===== config.mk =====
export PLATFORM = ihp-sg13g2
export DESIGN_NAME = bcd_display_scanner
export DESIGN_NICKNAME = d
export VERILOG_FILES = /design/src/rtl/bcd_disp_pkg.sv /design/src/rtl/bcd_to_seg.sv /design/src/rtl/bcd_display_scanner.sv
export SDC_FILE = /design/constraint.sdc
export NUM_CORES = 1
export LEC_CHECK = 0
export BUFFER_PORTS_ARGS = -buffer_cell sg13g2_buf_4
export CORE_MARGIN = 20
export CORE_UTILIZATION = 42
export CTS_BUF_LIST = sg13g2_buf_4 sg13g2_buf_8 sg13g2_buf_16
export CTS_CLUSTER_DIAMETER = 120
export DETAILED_ROUTE_END_ITERATION = 10
export MAX_ROUTING_LAYER = Metal4
export SLEW_MARGIN = 20
export SYNTH_ARGS = -nofsm -noshare
export SYNTH_HDL_FRONTEND = slang
export SYNTH_SLANG_ARGS = --single-unit

===== constraint.sdc =====
create_clock -name clk -period 2.6 [get_ports clk]
set_input_delay 0.52 -clock clk [delete_from_list [all_inputs] [get_ports clk]]
set_output_delay 0.52 -clock clk [all_outputs]
set_load 0.05 [all_outputs]

===== src/rtl/bcd_disp_pkg.sv =====
// Shared types and segment constants for the two-digit BCD display scanner.
package bcd_disp_pkg;

  typedef enum logic [1:0] {
    GAP_T = 2'd0,
    ONES  = 2'd1,
    GAP_O = 2'd2,
    TENS  = 2'd3
  } state_t;

  // Segment order is {g,f,e,d,c,b,a}, active high.
  localparam logic [6:0] SEG_0    = 7'h3F;
  localparam logic [6:0] SEG_1    = 7'h06;
  localparam logic [6:0] SEG_2    = 7'h5B;
  localparam logic [6:0] SEG_3    = 7'h4F;
  localparam logic [6:0] SEG_4    = 7'h66;
  localparam logic [6:0] SEG_5    = 7'h6D;
  localparam logic [6:0] SEG_6    = 7'h7D;
  localparam logic [6:0] SEG_7    = 7'h07;
  localparam logic [6:0] SEG_8    = 7'h7F;
  localparam logic [6:0] SEG_9    = 7'h6F;
  localparam logic [6:0] SEG_DASH = 7'h40;
  localparam logic [6:0] SEG_OFF  = 7'h00;

endpackage


===== src/rtl/bcd_to_seg.sv =====
// Combinational BCD to seven-segment decoder; non-BCD codes show a dash.
module bcd_to_seg
  import bcd_disp_pkg::*;
(
  input  logic [3:0] digit,
  output logic [6:0] seg
);

  always_comb begin
    case (digit)
      4'd0:    seg = SEG_0;
      4'd1:    seg = SEG_1;
      4'd2:    seg = SEG_2;
      4'd3:    seg = SEG_3;
      4'd4:    seg = SEG_4;
      4'd5:    seg = SEG_5;
      4'd6:    seg = SEG_6;
      4'd7:    seg = SEG_7;
      4'd8:    seg = SEG_8;
      4'd9:    seg = SEG_9;
      default: seg = SEG_DASH;
    endcase
  end

endmodule


===== src/rtl/bcd_display_scanner.sv =====
// Two-digit multiplexed seven-segment scanner with blanking gaps,
// frame-aligned digit update, leading-zero suppression and display enable.
//
// state | meaning
// GAP_T | dark gap after tens; digit pair transferred on exit
// ONES  | ones digit lit (an=01)
// GAP_O | dark gap after ones
// TENS  | tens digit lit (an=10), optionally blanked when zero
module bcd_display_scanner
  import bcd_disp_pkg::*;
#(
  parameter int DIGIT_CYCLES = 50000,
  parameter int GAP_CYCLES   = 500
) (
  input  logic       clk,
  input  logic       rst_n,
  input  logic       load,
  input  logic [3:0] tens_in,
  input  logic [3:0] ones_in,
  input  logic       blank_lz,
  input  logic       en,
  output logic [1:0] an,
  output logic [6:0] seg,
  output logic       frame
);

  localparam int MAX_CYCLES = (DIGIT_CYCLES > GAP_CYCLES) ? DIGIT_CYCLES : GAP_CYCLES;
  localparam int CW = $clog2(MAX_CYCLES) + 1;
  localparam logic [CW-1:0] DIG_LD = CW'(DIGIT_CYCLES - 1);
  localparam logic [CW-1:0] GAP_LD = CW'(GAP_CYCLES - 1);

  state_t        state;
  logic [CW-1:0] cnt;
  logic [3:0]    sh_t, sh_o;
  logic [3:0]    dp_t, dp_o;
  logic [3:0]    dig_sel;
  logic [6:0]    seg_dec;
  logic [1:0]    an_c;
  logic [6:0]    seg_c;

  always_ff @(posedge clk or negedge rst_n) begin
    if (!rst_n) begin
      state <= GAP_T;
      cnt   <= GAP_LD;
      sh_t  <= 4'd0;
      sh_o  <= 4'd0;
      dp_t  <= 4'd0;
      dp_o  <= 4'd0;
      frame <= 1'b0;
    end else begin
      frame <= 1'b0;
      if (load) begin
        sh_t <= tens_in;
        sh_o <= ones_in;
      end
      if (cnt == '0) begin
        case (state)
          GAP_T: begin
            // Transfer reads the shadow before any same-edge load lands.
            state <= ONES;
            cnt   <= DIG_LD;
            dp_t  <= sh_t;
            dp_o  <= sh_o;
            frame <= 1'b1;
          end
          ONES: begin
            state <= GAP_O;
            cnt   <= GAP_LD;
          end
          GAP_O: begin
            state <= TENS;
            cnt   <= DIG_LD;
          end
          TENS: begin
            state <= GAP_T;
            cnt   <= GAP_LD;
          end
        endcase
      end else begin
        cnt <= cnt - 1'b1;
      end
    end
  end

  assign dig_sel = (state == TENS) ? dp_t : dp_o;

  bcd_to_seg u_dec (
    .digit (dig_sel),
    .seg   (seg_dec)
  );

  always_comb begin
    an_c  = 2'b00;
    seg_c = SEG_OFF;
    case (state)
      ONES: begin
        an_c  = 2'b01;
        seg_c = seg_dec;
      end
      TENS: begin
        an_c  = 2'b10;
        seg_c = (blank_lz && dp_t == 4'd0) ? SEG_OFF : seg_dec;
      end
      default: begin
        an_c  = 2'b00;
        seg_c = SEG_OFF;
      end
    endcase
    if (!en) begin
      an_c  = 2'b00;
      seg_c = SEG_OFF;
    end
  end

  assign an  = an_c;
  assign seg = seg_c;

endmodule


== Word-level counts from Yosys, hierarchy flattened ==
Memories as Yosys holds them, arrays and structs flattened.
Cells that the tools add are included.
Storage, ports and cells
  flip-flop bits (word level): 36
  bits in read-only memories: 112
  input bits: 13
  output and inout bits: 10
  word-level logic and storage cells: 30
  memories: 1
Operators by class
  $add $sub $neg: 1
  equal/unequal tests: 3
  multiplexer cells: 11
  reductions and logical operators: 7
Memory list
  (name not given): depth 16, width 7, rd ports 1, clocked after Yosys merged registers in 0, write ports 0, RTL line bcd_to_seg.sv:10  | case (digit)
Operator list (count)
  17-bit one-hot mux with 2 select lines: 1
  17-bit logical NOT: 1
  17-bit 2-to-1 mux: 1
  17-bit by 1-bit subtractor with 17-bit output, second input constant: 1
  7-bit 2-to-1 mux: 2
  7-bit one-hot mux with 2 select lines: 1
  2-bit one-hot mux with 4 select lines: 1
  2-bit equality test, second input constant: 2
  4-bit logical NOT: 1
  4-bit 2-to-1 mux: 1
  2-bit one-hot mux with 2 select lines: 1
  2-bit OR reduction: 2
  2-bit by 1-bit equality test with 1-bit output, second input constant: 1
  2-bit logical NOT: 1
  1-bit 2-to-1 mux: 2
  2-bit 2-to-1 mux: 1
  2-bit AND reduction: 1
  1-bit logical AND: 1

== Longest topological paths before layout ==
Gate-level depths: netlist of run 1.
An unclocked memory read counts as a cell.
  depth after elaboration: 6
  depth in mapped cells: 7
  depth with buffers taken out: 5

== Hierarchy ==
From an unflattened synthesis of run 1, not the netlist that was laid out.
Unflattened totals
  cells, all modules: 163
  area total of the unflattened synthesis: 3207.7 um2
By module, submodules not included
  bcd_display_scanner: times used 1, cells an instance 142, area an instance 3004.5 um2, seq. area each 1763.6 um2
  bcd_to_seg: times used 1, cells an instance 21, area an instance 203.1 um2, seq. area each 0.0 um2

== Worst setup path before layout of run 1 ==
OpenSTA, ideal clock, no wires.
  path type: reg-to-output
  from: register state[1]
  to: output port seg[1]
  data arrival time: 1352 ps
  required time: 2080 ps
  path slack: 728 ps
  stages on the path, launching flop included: 6
  path buffers: 1
  cells stage by stage: dfrbpq_1 buf_1 nand2_1 a21oi_1 inv_1 a221oi_1
Between the ends
  word-level cells in the longest chain between the ends: 6
  elaborated cells between the ends (all ways): 7
  those cells by class: eq/ne: 2; mux: 4; memory: 1
RTL lines
  from (decl): RTL line bcd_display_scanner.sv:32  | state_t state;
  from (signal assigned): RTL line bcd_display_scanner.sv:43  | state <= GAP_T;
  from (signal assigned): RTL line bcd_display_scanner.sv:60  | state <= ONES;
  from (signal assigned): RTL line bcd_display_scanner.sv:67  | state <= GAP_O;
  2-bit equality test: RTL line bcd_display_scanner.sv:85, bcd_display_scanner.sv:95
  4-bit 2-to-1 mux: RTL line bcd_display_scanner.sv:85  | assign dig_sel = (state == TENS) ? dp_t : dp_o;
  memory 16 x 7 bit
  7-bit 2-to-1 mux: RTL line bcd_display_scanner.sv:102  | seg_c = (blank_lz && dp_t == 4'd0) ? SEG_OFF : seg_dec;
  7-bit one-hot mux with 2 select lines (*): RTL line bcd_display_scanner.sv:95  | case (state)
  7-bit 2-to-1 mux (*): RTL line bcd_display_scanner.sv:109  | if (!en) begin
  to (decl): RTL line bcd_display_scanner.sv:23  | output logic [6:0] seg,
Mark *: on every way between the ends. The rest lies on a longest branch, timed or not.

== Worst setup path in the final report of run 1 ==
  from: register state[1]
  to: output port seg[3]
Same word-level chain as after synthesis.

==> flow_metrics.py, run 1 <==
metrics = {
    "finish": {
        "nets": 216,
        "areaGrowthSynthToFinish_pct": 14.1,
        "drive_gt1_share_pct": 16.1,
        "diodes": 0,
        "fin_area_mm2": 0.00369,
    },
    "drt": {
        "via_count": 1278,
        "via_per_inst": 6.23,
        "wl_metal4_um": 118,
        "wl_metal3_mm": 2.38,
        "first_pass_iters": 4,
        "wire_per_inst_um": 24.3,
        "drt_first_iter_violations": 51,
        "drcViolationCount": 0,
        "postRouteAntennaNets": 0,
        "wl_mm": 4.98,
        "wl_metal2_mm": 2.49,
    },
    "clock_network": {
        "hold_buffers": 0,
        "numCtsBuffers": 9,
        "cts_resized": 0,
        "clock_latency_ns": 0.22,
        "postCtsSetupBuffers": 0,
        "cts_buffer_depth": 2,
        "clock-sinks": 36,
        "cts_tree": "built",
        "root_buffer": "buf_4",
        "htreeDepth": 3,
        "clk_pin_slew_ns": 0.04,
    },
    "timing": {
        "fanout_violations": 0,
        "worst_slew_pin_slew_ns": 0.306,
        "hold_viol_final": 0,
        "period_share_pct": 80.0,
        "slew_viol_final": 0,
        "min_period_ns": 2.08,
        "finalSetupTns_ns": 0,
        "setup_viol": 0,
        "max_freq_ghz": 0.480,
        "max-slew-margin-rel_pct": 87.8,
        "finClkSkew_ns": 0.00757,
        "hold_slack_ns": 0.294,
        "rsz0062_at_grt": "no",
    },
    "worst_setup_path": {
        "required_ns": 2.08,
        "worstSetupStartpointType": "flop",
        "cp.buffers_inverters": 1,
        "crit_type": "flop to output port",
        "max_stage_delay_ns": 0.27,
        "end_kind": "output port",
        "critPathArrivalTime_ns": 1.56,
        "crit_start": "state[1]$_DFFE_PN0P_",
        "path_cells": "nand2_1, mux2_1, nor2_1, nand3_1, a21oi_1, buf_4",
        "crit_slowest_cell": "dfrbpq_1",
        "cp_max_fo": 8,
        "cpLargestDelayFamily": "simple AND/OR/NAND/NOR gates",
        "r2r-start": "cnt[0]$_DFF_PN1_",
    },
    "synthesis": {
        "yosysUniqueCellTypes": 26,
        "yosysMostFrequentCell": "dfrbpq_1",
        "synthTopCellsByArea": "dfrbpq_1 55%, mux2_1 12%, a21oi_1 4.2%, xor2_1 3.6%, nand2_1 3.1%",
        "syn-cell-area_mm2": 0.00324,
        "dominantRegCellSynth": "dfrbpq_1",
        "yosysWarnings": 1,
        "synth.avg_cell_area_um2": 19.0,
        "syn-num-nets": 183,
        "yosysTopAreaCellShare_pct": 54.5,
        "postSynthCellCount": 170,
        "synth_seq_cells": 36,
        "ys_seq_area_share_pct": 54.5,
        "synth.top_cells.by_count": "36 x dfrbpq_1, 22 x mux2_1, 15 x a21oi_1, 14 x nand2_1, 10 x nor2_1",
        "yosys.area.top_type": "dfrbpq_1",
    },
    "global_routing": {
        "top_usage_layer": "Metal2",
        "grt_pass1_wl_mm": 7.85,
        "grt_use_total_pct": 6.24,
        "antenna_found_initial": 0,
        "grt_pass1_vias": 1286,
        "globalRouteOverflowTotal": 0,
        "use_metal3_pct": 7.53,
        "grtUsagemetal4_pct": 0,
        "grt_max_degree": 9,
        "grt_util_metal2_pct": 10.8,
    },
    "worst_hold_path": {
        "min_path_type": "flop to flop",
        "min_from": "cnt[1]$_DFF_PN1_",
    },
    "placement": {
        "placed_area_mm2": 0.00354,
        "dpl.hpwl_mm": 3.90,
        "gp_congestion": 0.576,
        "portBuffers": 22,
    },
    "run_status": {
        "status": "completed",
    },
    "floorplanning": {
        "coreArea_mm2": 0.00726,
        "nWellTaps": 0,
        "die-area_mm2": 0.0163,
        "dieWidth_um": 128,
        "rows": 22,
        "die_y_um": 128,
        "start_util_pct": 44.5,
        "ios": 23,
    },
    "pwr": {
        "p_leak_nw": 244,
        "power_density_mw_per_mm2": 283,
        "vdd_ir_drop_max_uv": 2390,
    },
    "job": {
        "max-cap-violations": 0,
    },
}
[cell type report]
type	instances	area [um2]
fill	408	3570
sequential	36	1760
multi-input combinational	121	1380
timing repair buffer	28	363
clock buffer	9	131
inverter	7	38.1
clock inverter	4	21.8
[state kept, by name, indices dropped and copies added, names as in the netlist]
name	flops
sh_o	4
sh_t	4
cnt	17
state	2
dp_t	4
dp_o	4
frame	1
[metal layers]
layer | up-vias | share of wire, %
Metal2 | 571 | 50
Metal1 | 688 | -
Metal4 | 0 | 2.4
Metal5 | - | 0
Metal3 | 19 | 48
[worst register-to-register path: cells and delay by family (launching register included)]
family / cells / stage delay, ns
flops: 1 / 0.21
mux: 1 / 0.18
simple gates: 4 / 1.23
[stage by stage]
stage               cells  setup slack [ns]  power [mW]  util, %
floorplan             170             0.728       0.773        -
global placement      192             0.821       0.792     48.7
detailed placement    192             0.758       0.793     48.7
CTS                   205             0.505        1.05     50.8
global route          205             0.373        1.07     50.8
finish                205             0.519        1.04     50.8
[cells in the final DEF, fill, tap and decap left out]
cell and count:
or2_1 3, xor2_1 8, or4_1 1, o21ai_1 7
buf_1 6, a221oi_1 2, a21oi_1 15, nand2_1 14
and2_1 4, nor4_1 2, nand4_1 3, mux2_1 22
a21o_1 1, nor3_1 9, nand2b_1 3, dfrbpq_1 36
inv_1 11, buf_4 31, nand3_1 3, or3_1 2
nor2b_1 5, nor4_2 1, nand3b_1 3, nor3_2 1
xnor2_1 2, nor2_1 10
[logic make-up (layout without fill, tap and decap cells)]
logic type,after synthesis,count (layout),synth area share (%)
xor+xnor,10,10,4.49
buf+inv,13,48,2.97
mux,22,22,12.3
compound gates,25,25,7.46
flops,36,36,54.5
simple gates,64,64,18.2
[final timing paths]
check | endpoint | cells after the start | slack [ns]
worst max-delay path | seg[3] | 6 | 0.52
max in group asynchronous | cnt[11]$_DFF_PN0_ | 3 | 1.58
worst min-delay path | cnt[1]$_DFF_PN1_ | 1 | 0.29
worst max register to register | dp_o[3]$_DFFE_PN0P_ | 5 | 0.85
min in group asynchronous | sh_o[3]$_DFFE_PN0P_ | 1 | 0.49
worst min register to register | cnt[1]$_DFF_PN1_ | 1 | 0.29
[power breakdown]
group | internal, mW | switching, mW
Sequential | 0.752 | 0.00405
Combinational | 0.0168 | 0.0112
Clock | 0.131 | 0.128
Total | 0.900 | 0.144
Power figures use the tool's default switching activity.
==> inputs of run 2 (changes only) <==
ABC_AREA = 1   (was default)
clock period = 2.2 ns   (was 2.6 ns; I/O delays follow)
==> flow_metrics.py, run 2 <==
metrics = {
    "run_status": {
        "status": "completed",
    },
    "synthesis": {
        "postSynthCellCount": 179,
        "yosys.area.top_type": "dfrbpq_1",
        "ys_seq_area_share_pct": 57.2,
        "syn-cell-area_mm2": 0.00308,
        "syn-num-nets": 192,
        "yosysWarnings": 1,
        "dominantRegCellSynth": "dfrbpq_1",
        "synth.top_cells.by_count": "36 x dfrbpq_1, 28 x nand2_1, 23 x inv_1, 16 x a21oi_1, 15 x nor2_1",
        "synth.avg_cell_area_um2": 17.2,
        "yosysUniqueCellTypes": 23,
        "synth_seq_cells": 36,
        "yosysMostFrequentCell": "dfrbpq_1",
        "synthTopCellsByArea": "dfrbpq_1 57%, nand2_1 6.6%, a21oi_1 4.7%, mux2_1 4.7%, inv_1 4.1%",
        "yosysTopAreaCellShare_pct": 57.2,
    },
    "job": {
        "max-cap-violations": 0,
    },
    "clock_network": {
        "clk_pin_slew_ns": 0.04,
        "cts_tree": "built",
        "clock-sinks": 36,
        "root_buffer": "buf_4",
        "htreeDepth": 3,
        "hold_buffers": 0,
        "numCtsBuffers": 9,
        "postCtsSetupBuffers": 0,
        "cts_buffer_depth": 2,
        "clock_latency_ns": 0.22,
        "cts_resized": 0,
    },
    "global_routing": {
        "grt_max_degree": 9,
        "antenna_found_initial": 0,
        "globalRouteOverflowTotal": 0,
        "grt_use_total_pct": 6.23,
        "grt_pass1_vias": 1334,
        "grt_pass1_wl_mm": 7.78,
    },
    "drt": {
        "via_count": 1281,
        "drt_first_iter_violations": 36,
        "drcViolationCount": 0,
        "first_pass_iters": 4,
        "via_per_inst": 5.82,
        "wire_per_inst_um": 21.8,
        "postRouteAntennaNets": 0,
        "wl_mm": 4.80,
    },
    "timing": {
        "max_freq_ghz": 0.524,
        "period_share_pct": 86.8,
        "rsz0062_at_grt": "no",
        "setup_viol": 0,
        "min_period_ns": 1.91,
        "fanout_violations": 0,
        "finClkSkew_ns": 0.00310,
        "finalSetupTns_ns": 0,
        "max-slew-margin-rel_pct": 87.1,
        "setup_ws_ns": 0.291,
        "hold_viol_final": 0,
        "worst_slew_pin_slew_ns": 0.324,
        "slew_viol_final": 0,
    },
    "finish": {
        "nets": 231,
        "fin_area_mm2": 0.00357,
        "largest_reg_flops": 17,
        "areaGrowthSynthToFinish_pct": 16.0,
        "most-common-layout-cells": "36 x dfrbpq_1, 31 x buf_4, 28 x nand2_1",
        "final_cells": 220,
        "drive_gt1_share_pct": 16.4,
        "fin_util_pct": 52.7,
        "layout_commonest_cell": "dfrbpq_1",
        "diodes": 0,
        "regMostFlops": "cnt",
    },
    "worst_setup_path": {
        "path_cells": "nand2_2, nor3_2, nand4_1, nor3_2, nand4_1, nor3_2, nand3_1, buf_1, nand2_1, nand2_1",
        "r2r-start": "cnt[0]$_DFF_PN1_",
        "cp_common_cell": "nor3_2",
        "critPathArrivalTime_ns": 2.01,
        "r2r_cells": 10,
        "r2r_slack_ns": 0.29,
        "max_stage_delay_ns": 0.32,
        "required_ns": 2.31,
        "cp.depth": 10,
        "worstSetupStartpointType": "flop",
        "crit_slowest_cell": "nand4_1",
        "end_kind": "flop",
        "cpLargestDelayFamily": "simple AND/OR/NAND/NOR gates",
        "r2r-end": "dp_o[0]$_DFFE_PN0P_",
        "cp.buffers_inverters": 1,
        "crit_type": "flop to flop",
        "cp_max_fo": 8,
    },
    "floorplanning": {
        "ios": 23,
        "nWellTaps": 0,
        "dieWidth_um": 126,
        "die_y_um": 126,
        "rows": 21,
        "coreArea_mm2": 0.00678,
        "start_util_pct": 45.4,
        "die-area_mm2": 0.0158,
    },
    "placement": {
        "dp.cells": 207,
        "dpl.hpwl_mm": 3.89,
        "gp_congestion": 0.612,
        "portBuffers": 22,
        "post-place-ws_ns": 0.305,
        "placed_area_mm2": 0.00342,
    },
    "worst_hold_path": {
        "min_to": "cnt[0]$_DFF_PN1_",
        "worst_hold_path.num_cells": 1,
        "min_from": "cnt[0]$_DFF_PN1_",
        "min_path_type": "flop to flop",
    },
    "pwr": {
        "p_leak_nw": 220,
        "power_density_mw_per_mm2": 343,
        "vdd_ir_drop_max_uv": 2130,
    },
}
run 2: cell count changes after synthesis, sizes merged, moves of 3 or more:
cell	previous run	this run
nor3	10	7
or2	3	0
and2	4	1
nand3b	3	0
nand4	3	11
nor2	10	15
mux2	22	8
xor2	8	2
nand2	14	29
inv	7	23
run 2: worst max path at each step:
stage,start,to,slack (ns)
finish,cnt[0]$_DFF_PN1_,dp_o[0]$_DFFE_PN0P_,0.29
global route,cnt[0]$_DFF_PN1_,dp_o[0]$_DFFE_PN0P_,0.06
CTS,state[1]$_DFFE_PN0P_,seg[3],0.29
detailed placement,cnt[0]$_DFF_PN1_,dp_o[0]$_DFFE_PN0P_,0.31
global placement,cnt[0]$_DFF_PN1_,dp_t[1]$_DFFE_PN0P_,0.38
floorplan,cnt[0]$_DFF_PN1_,dp_t[1]$_DFFE_PN0P_,0.53
run 2: final cells by class:
cell class	instances	area [um2]
clock buffers	9	131
multi-input cells	115	1130
fillers	378	3210
repair buffers	33	399
flip-flops and latches	36	1760
inverters	23	125
clock inverters	4	21.8
run 2: layer usage:
metal	wire length, um	global-route usage [%]	up-vias	share of wire [%]
Metal4	103	0	0	2.1
Metal1	-	-	708	-
Metal5	0	-	-	0
Metal2	2760	11.7	551	57
Metal3	1940	6.78	22	40
run 2: logic make-up after synthesis:
kind of cell / share of synthesized area (%)
flops: 57.2
compound gates: 7.77
xor+xnor: 2.83
simple gates: 21.4
mux: 4.71
buf+inv: 6.01
run 2: worst register-to-register path: cells and delay by family, from the launching register on:
kind,cells,stage delay [ns]
buffers and inverters,1,0.16
flip-flops,1,0.21
AND/OR/NAND/NOR,9,1.44
run 2: stage by stage:
step / hold WS (ns) / total power, mW
final: 0.284 / 1.23
after global routing: 0.295 / 1.26
after CTS: 0.285 / 1.23
after detailed placement: 0.273 / 0.938
after global placement: 0.269 / 0.937
after floorplan: 0.258 / 0.914
run 2: where the power goes:
group	total (mW)	switching [mW]	internal, mW
clock network	0.298	0.143	0.155
registers	0.894	0.00504	0.889
logic	0.0332	0.0131	0.0201
total	1.23	0.161	1.06
==> inputs of run 3 (changes only) <==
--- a/config.mk
+++ b/config.mk
@@ -8,3 +8,2 @@
 export ABC_AREA = 1
-export BUFFER_PORTS_ARGS = -buffer_cell sg13g2_buf_4
 export CORE_MARGIN = 20
@@ -14,2 +13,3 @@
 export DETAILED_ROUTE_END_ITERATION = 10
+export DONT_BUFFER_PORTS = 1
 export MAX_ROUTING_LAYER = Metal4
==> constraint.sdc (replaced) <==
create_clock -name clk -period 2.2 [get_ports clk]
set_input_delay 0.33 -clock clk [delete_from_list [all_inputs] [get_ports clk]]
set_output_delay 0.33 -clock clk [all_outputs]
set_load 0.05 [all_outputs]
==> flow_metrics.py, run 3 (same netlist as run 2, synthesis figures left out) <==
metrics = {
    "clock_network": {
        "numCtsBuffers": 9,
        "cts_tree": "built",
        "clk_pin_slew_ns": 0.04,
        "clock-sinks": 36,
        "root_buffer": "buf_4",
        "postCtsSetupBuffers": 0,
        "htreeDepth": 3,
        "clock_latency_ns": 0.22,
        "cts_buffer_depth": 2,
        "cts_resized": 0,
        "hold_buffers": 0,
    },
    "worst_setup_path": {
        "max_stage_delay_ns": 0.41,
        "cp_max_fo": 6,
        "crit_type": "flop to output port",
        "required_ns": 1.87,
        "cp.depth": 7,
        "crit_slowest_cell": "nor2_1",
        "r2r_cells": 10,
        "end_kind": "output port",
        "critPathArrivalTime_ns": 1.70,
        "path_cells": "nand2_1, buf_1, o21ai_1, inv_1, nor2_1, o21ai_1, nor2_1",
        "cpLargestDelayFamily": "simple AND/OR/NAND/NOR gates",
        "worstSetupStartpointType": "flop",
        "cp.buffers_inverters": 2,
    },
    "placement": {
        "portBuffers": 0,
        "dpl.hpwl_mm": 3.68,
        "gp_congestion": 0.617,
        "post-place-ws_ns": 0.309,
        "placed_area_mm2": 0.00310,
    },
    "timing": {
        "max_freq_ghz": 0.492,
        "hold_viol_final": 0,
        "finClkSkew_ns": 0.00633,
        "slew_viol_final": 0,
        "fanout_violations": 0,
        "setup_ws_ns": 0.166,
        "max-slew-margin-rel_pct": 81.3,
        "setup_viol": 0,
        "rsz0062_at_grt": "no",
        "period_share_pct": 92.5,
        "min_period_ns": 2.03,
        "worst_slew_pin_slew_ns": 0.470,
        "finalSetupTns_ns": 0,
    },
    "drt": {
        "wire_per_inst_um": 24.4,
        "drt_first_iter_violations": 52,
        "postRouteAntennaNets": 0,
        "drcViolationCount": 0,
        "via_count": 1268,
        "first_pass_iters": 4,
        "via_per_inst": 6.40,
        "wl_mm": 4.83,
    },
    "finish": {
        "most-common-layout-cells": "36 x dfrbpq_1, 28 x nand2_1, 27 x inv_1",
        "register_area_mm2": 0.00176,
        "largest_reg_flops": 17,
        "nets": 209,
        "fillers": 386,
        "regMostFlops": "cnt",
        "layout_commonest_cell": "dfrbpq_1",
        "multi_input_area_mm2": 0.00113,
        "areaGrowthSynthToFinish_pct": 5.59,
        "drive_gt1_share_pct": 7.07,
        "fin_area_mm2": 0.00325,
        "diodes": 0,
    },
    "floorplanning": {
        "die-area_mm2": 0.0158,
        "dieWidth_um": 126,
        "coreArea_mm2": 0.00678,
        "start_util_pct": 45.4,
        "rows": 21,
        "ios": 23,
        "die_y_um": 126,
        "nWellTaps": 0,
    },
    "global_routing": {
        "grt_max_degree": 37,
        "antenna_found_initial": 0,
        "grt_use_total_pct": 6.33,
        "globalRouteOverflowTotal": 0,
        "grt_pass1_vias": 1313,
        "grt_pass1_wl_mm": 7.93,
    },
    "worst_hold_path": {
        "min_path_type": "input pin to asynchronous set/reset pin",
    },
    "pwr": {
        "vdd_ir_drop_max_uv": 2150,
        "p_leak_nw": 236,
        "power_density_mw_per_mm2": 373,
    },
    "job": {
        "max-cap-violations": 0,
    },
    "run_status": {
        "status": "completed",
    },
}
run 3: changes by cell type in the layout (fill, tap and decap cells not counted), sizes merged:
cell	before	now
buf	42	20
run 3: per-stage QoR:
step / power, mW / util (%) / std cells / hold WS [ns]
2_1_floorplan: 0.914 / - / 179 / 0.258
3_3_place_gp: 0.915 / 45.7 / 185 / 0.268
3_5_place_dp: 0.916 / 45.7 / 185 / 0.273
4_1_cts: 1.22 / 48.0 / 198 / 0.210
5_1_grt: 1.24 / 48.0 / 198 / 0.191
6_report: 1.21 / 48.0 / 198 / 0.207
run 3: final timing paths:
check / end / slack [ns] / start
max in group asynchronous: cnt[8]$_DFF_PN1_ / 1.96 / rst_n
setup reg to reg: dp_o[1]$_DFFE_PN0P_ / 0.30 / cnt[0]$_DFF_PN1_
hold / removal: dp_t[0]$_DFFE_PN0P_ / 0.21 / rst_n
min in group clk: sh_o[0]$_DFFE_PN0P_ / 0.24 / ones_in[0]
setup / recovery: seg[0] / 0.17 / state[1]$_DFFE_PN0P_
hold reg to reg: cnt[1]$_DFF_PN1_ / 0.28 / cnt[1]$_DFF_PN1_
run 3: power by group:
group | total [mW] | internal [mW] | switching (mW)
Combinational | 0.0112 | 0.00894 | 0.00226
Sequential | 0.895 | 0.889 | 0.00553
Clock | 0.307 | 0.155 | 0.152
run 3: layout make-up:
class                      instances  area share, %
clock buffer                       9           4.02
clock inverter                     4          0.669
inverter                          23           3.85
multi-input combinational        115           34.8
sequential                        36           54.2
timing repair buffer              11           2.45
run 3: layer usage:
metal | vias to the layer above | GRT usage (%) | wire length, um
Metal1 | 655 | - | -
Metal2 | 571 | 11.3 | 2550
Metal3 | 42 | 7.05 | 2050
Metal4 | 0 | 0.358 | 232
Metal5 | - | - | 0
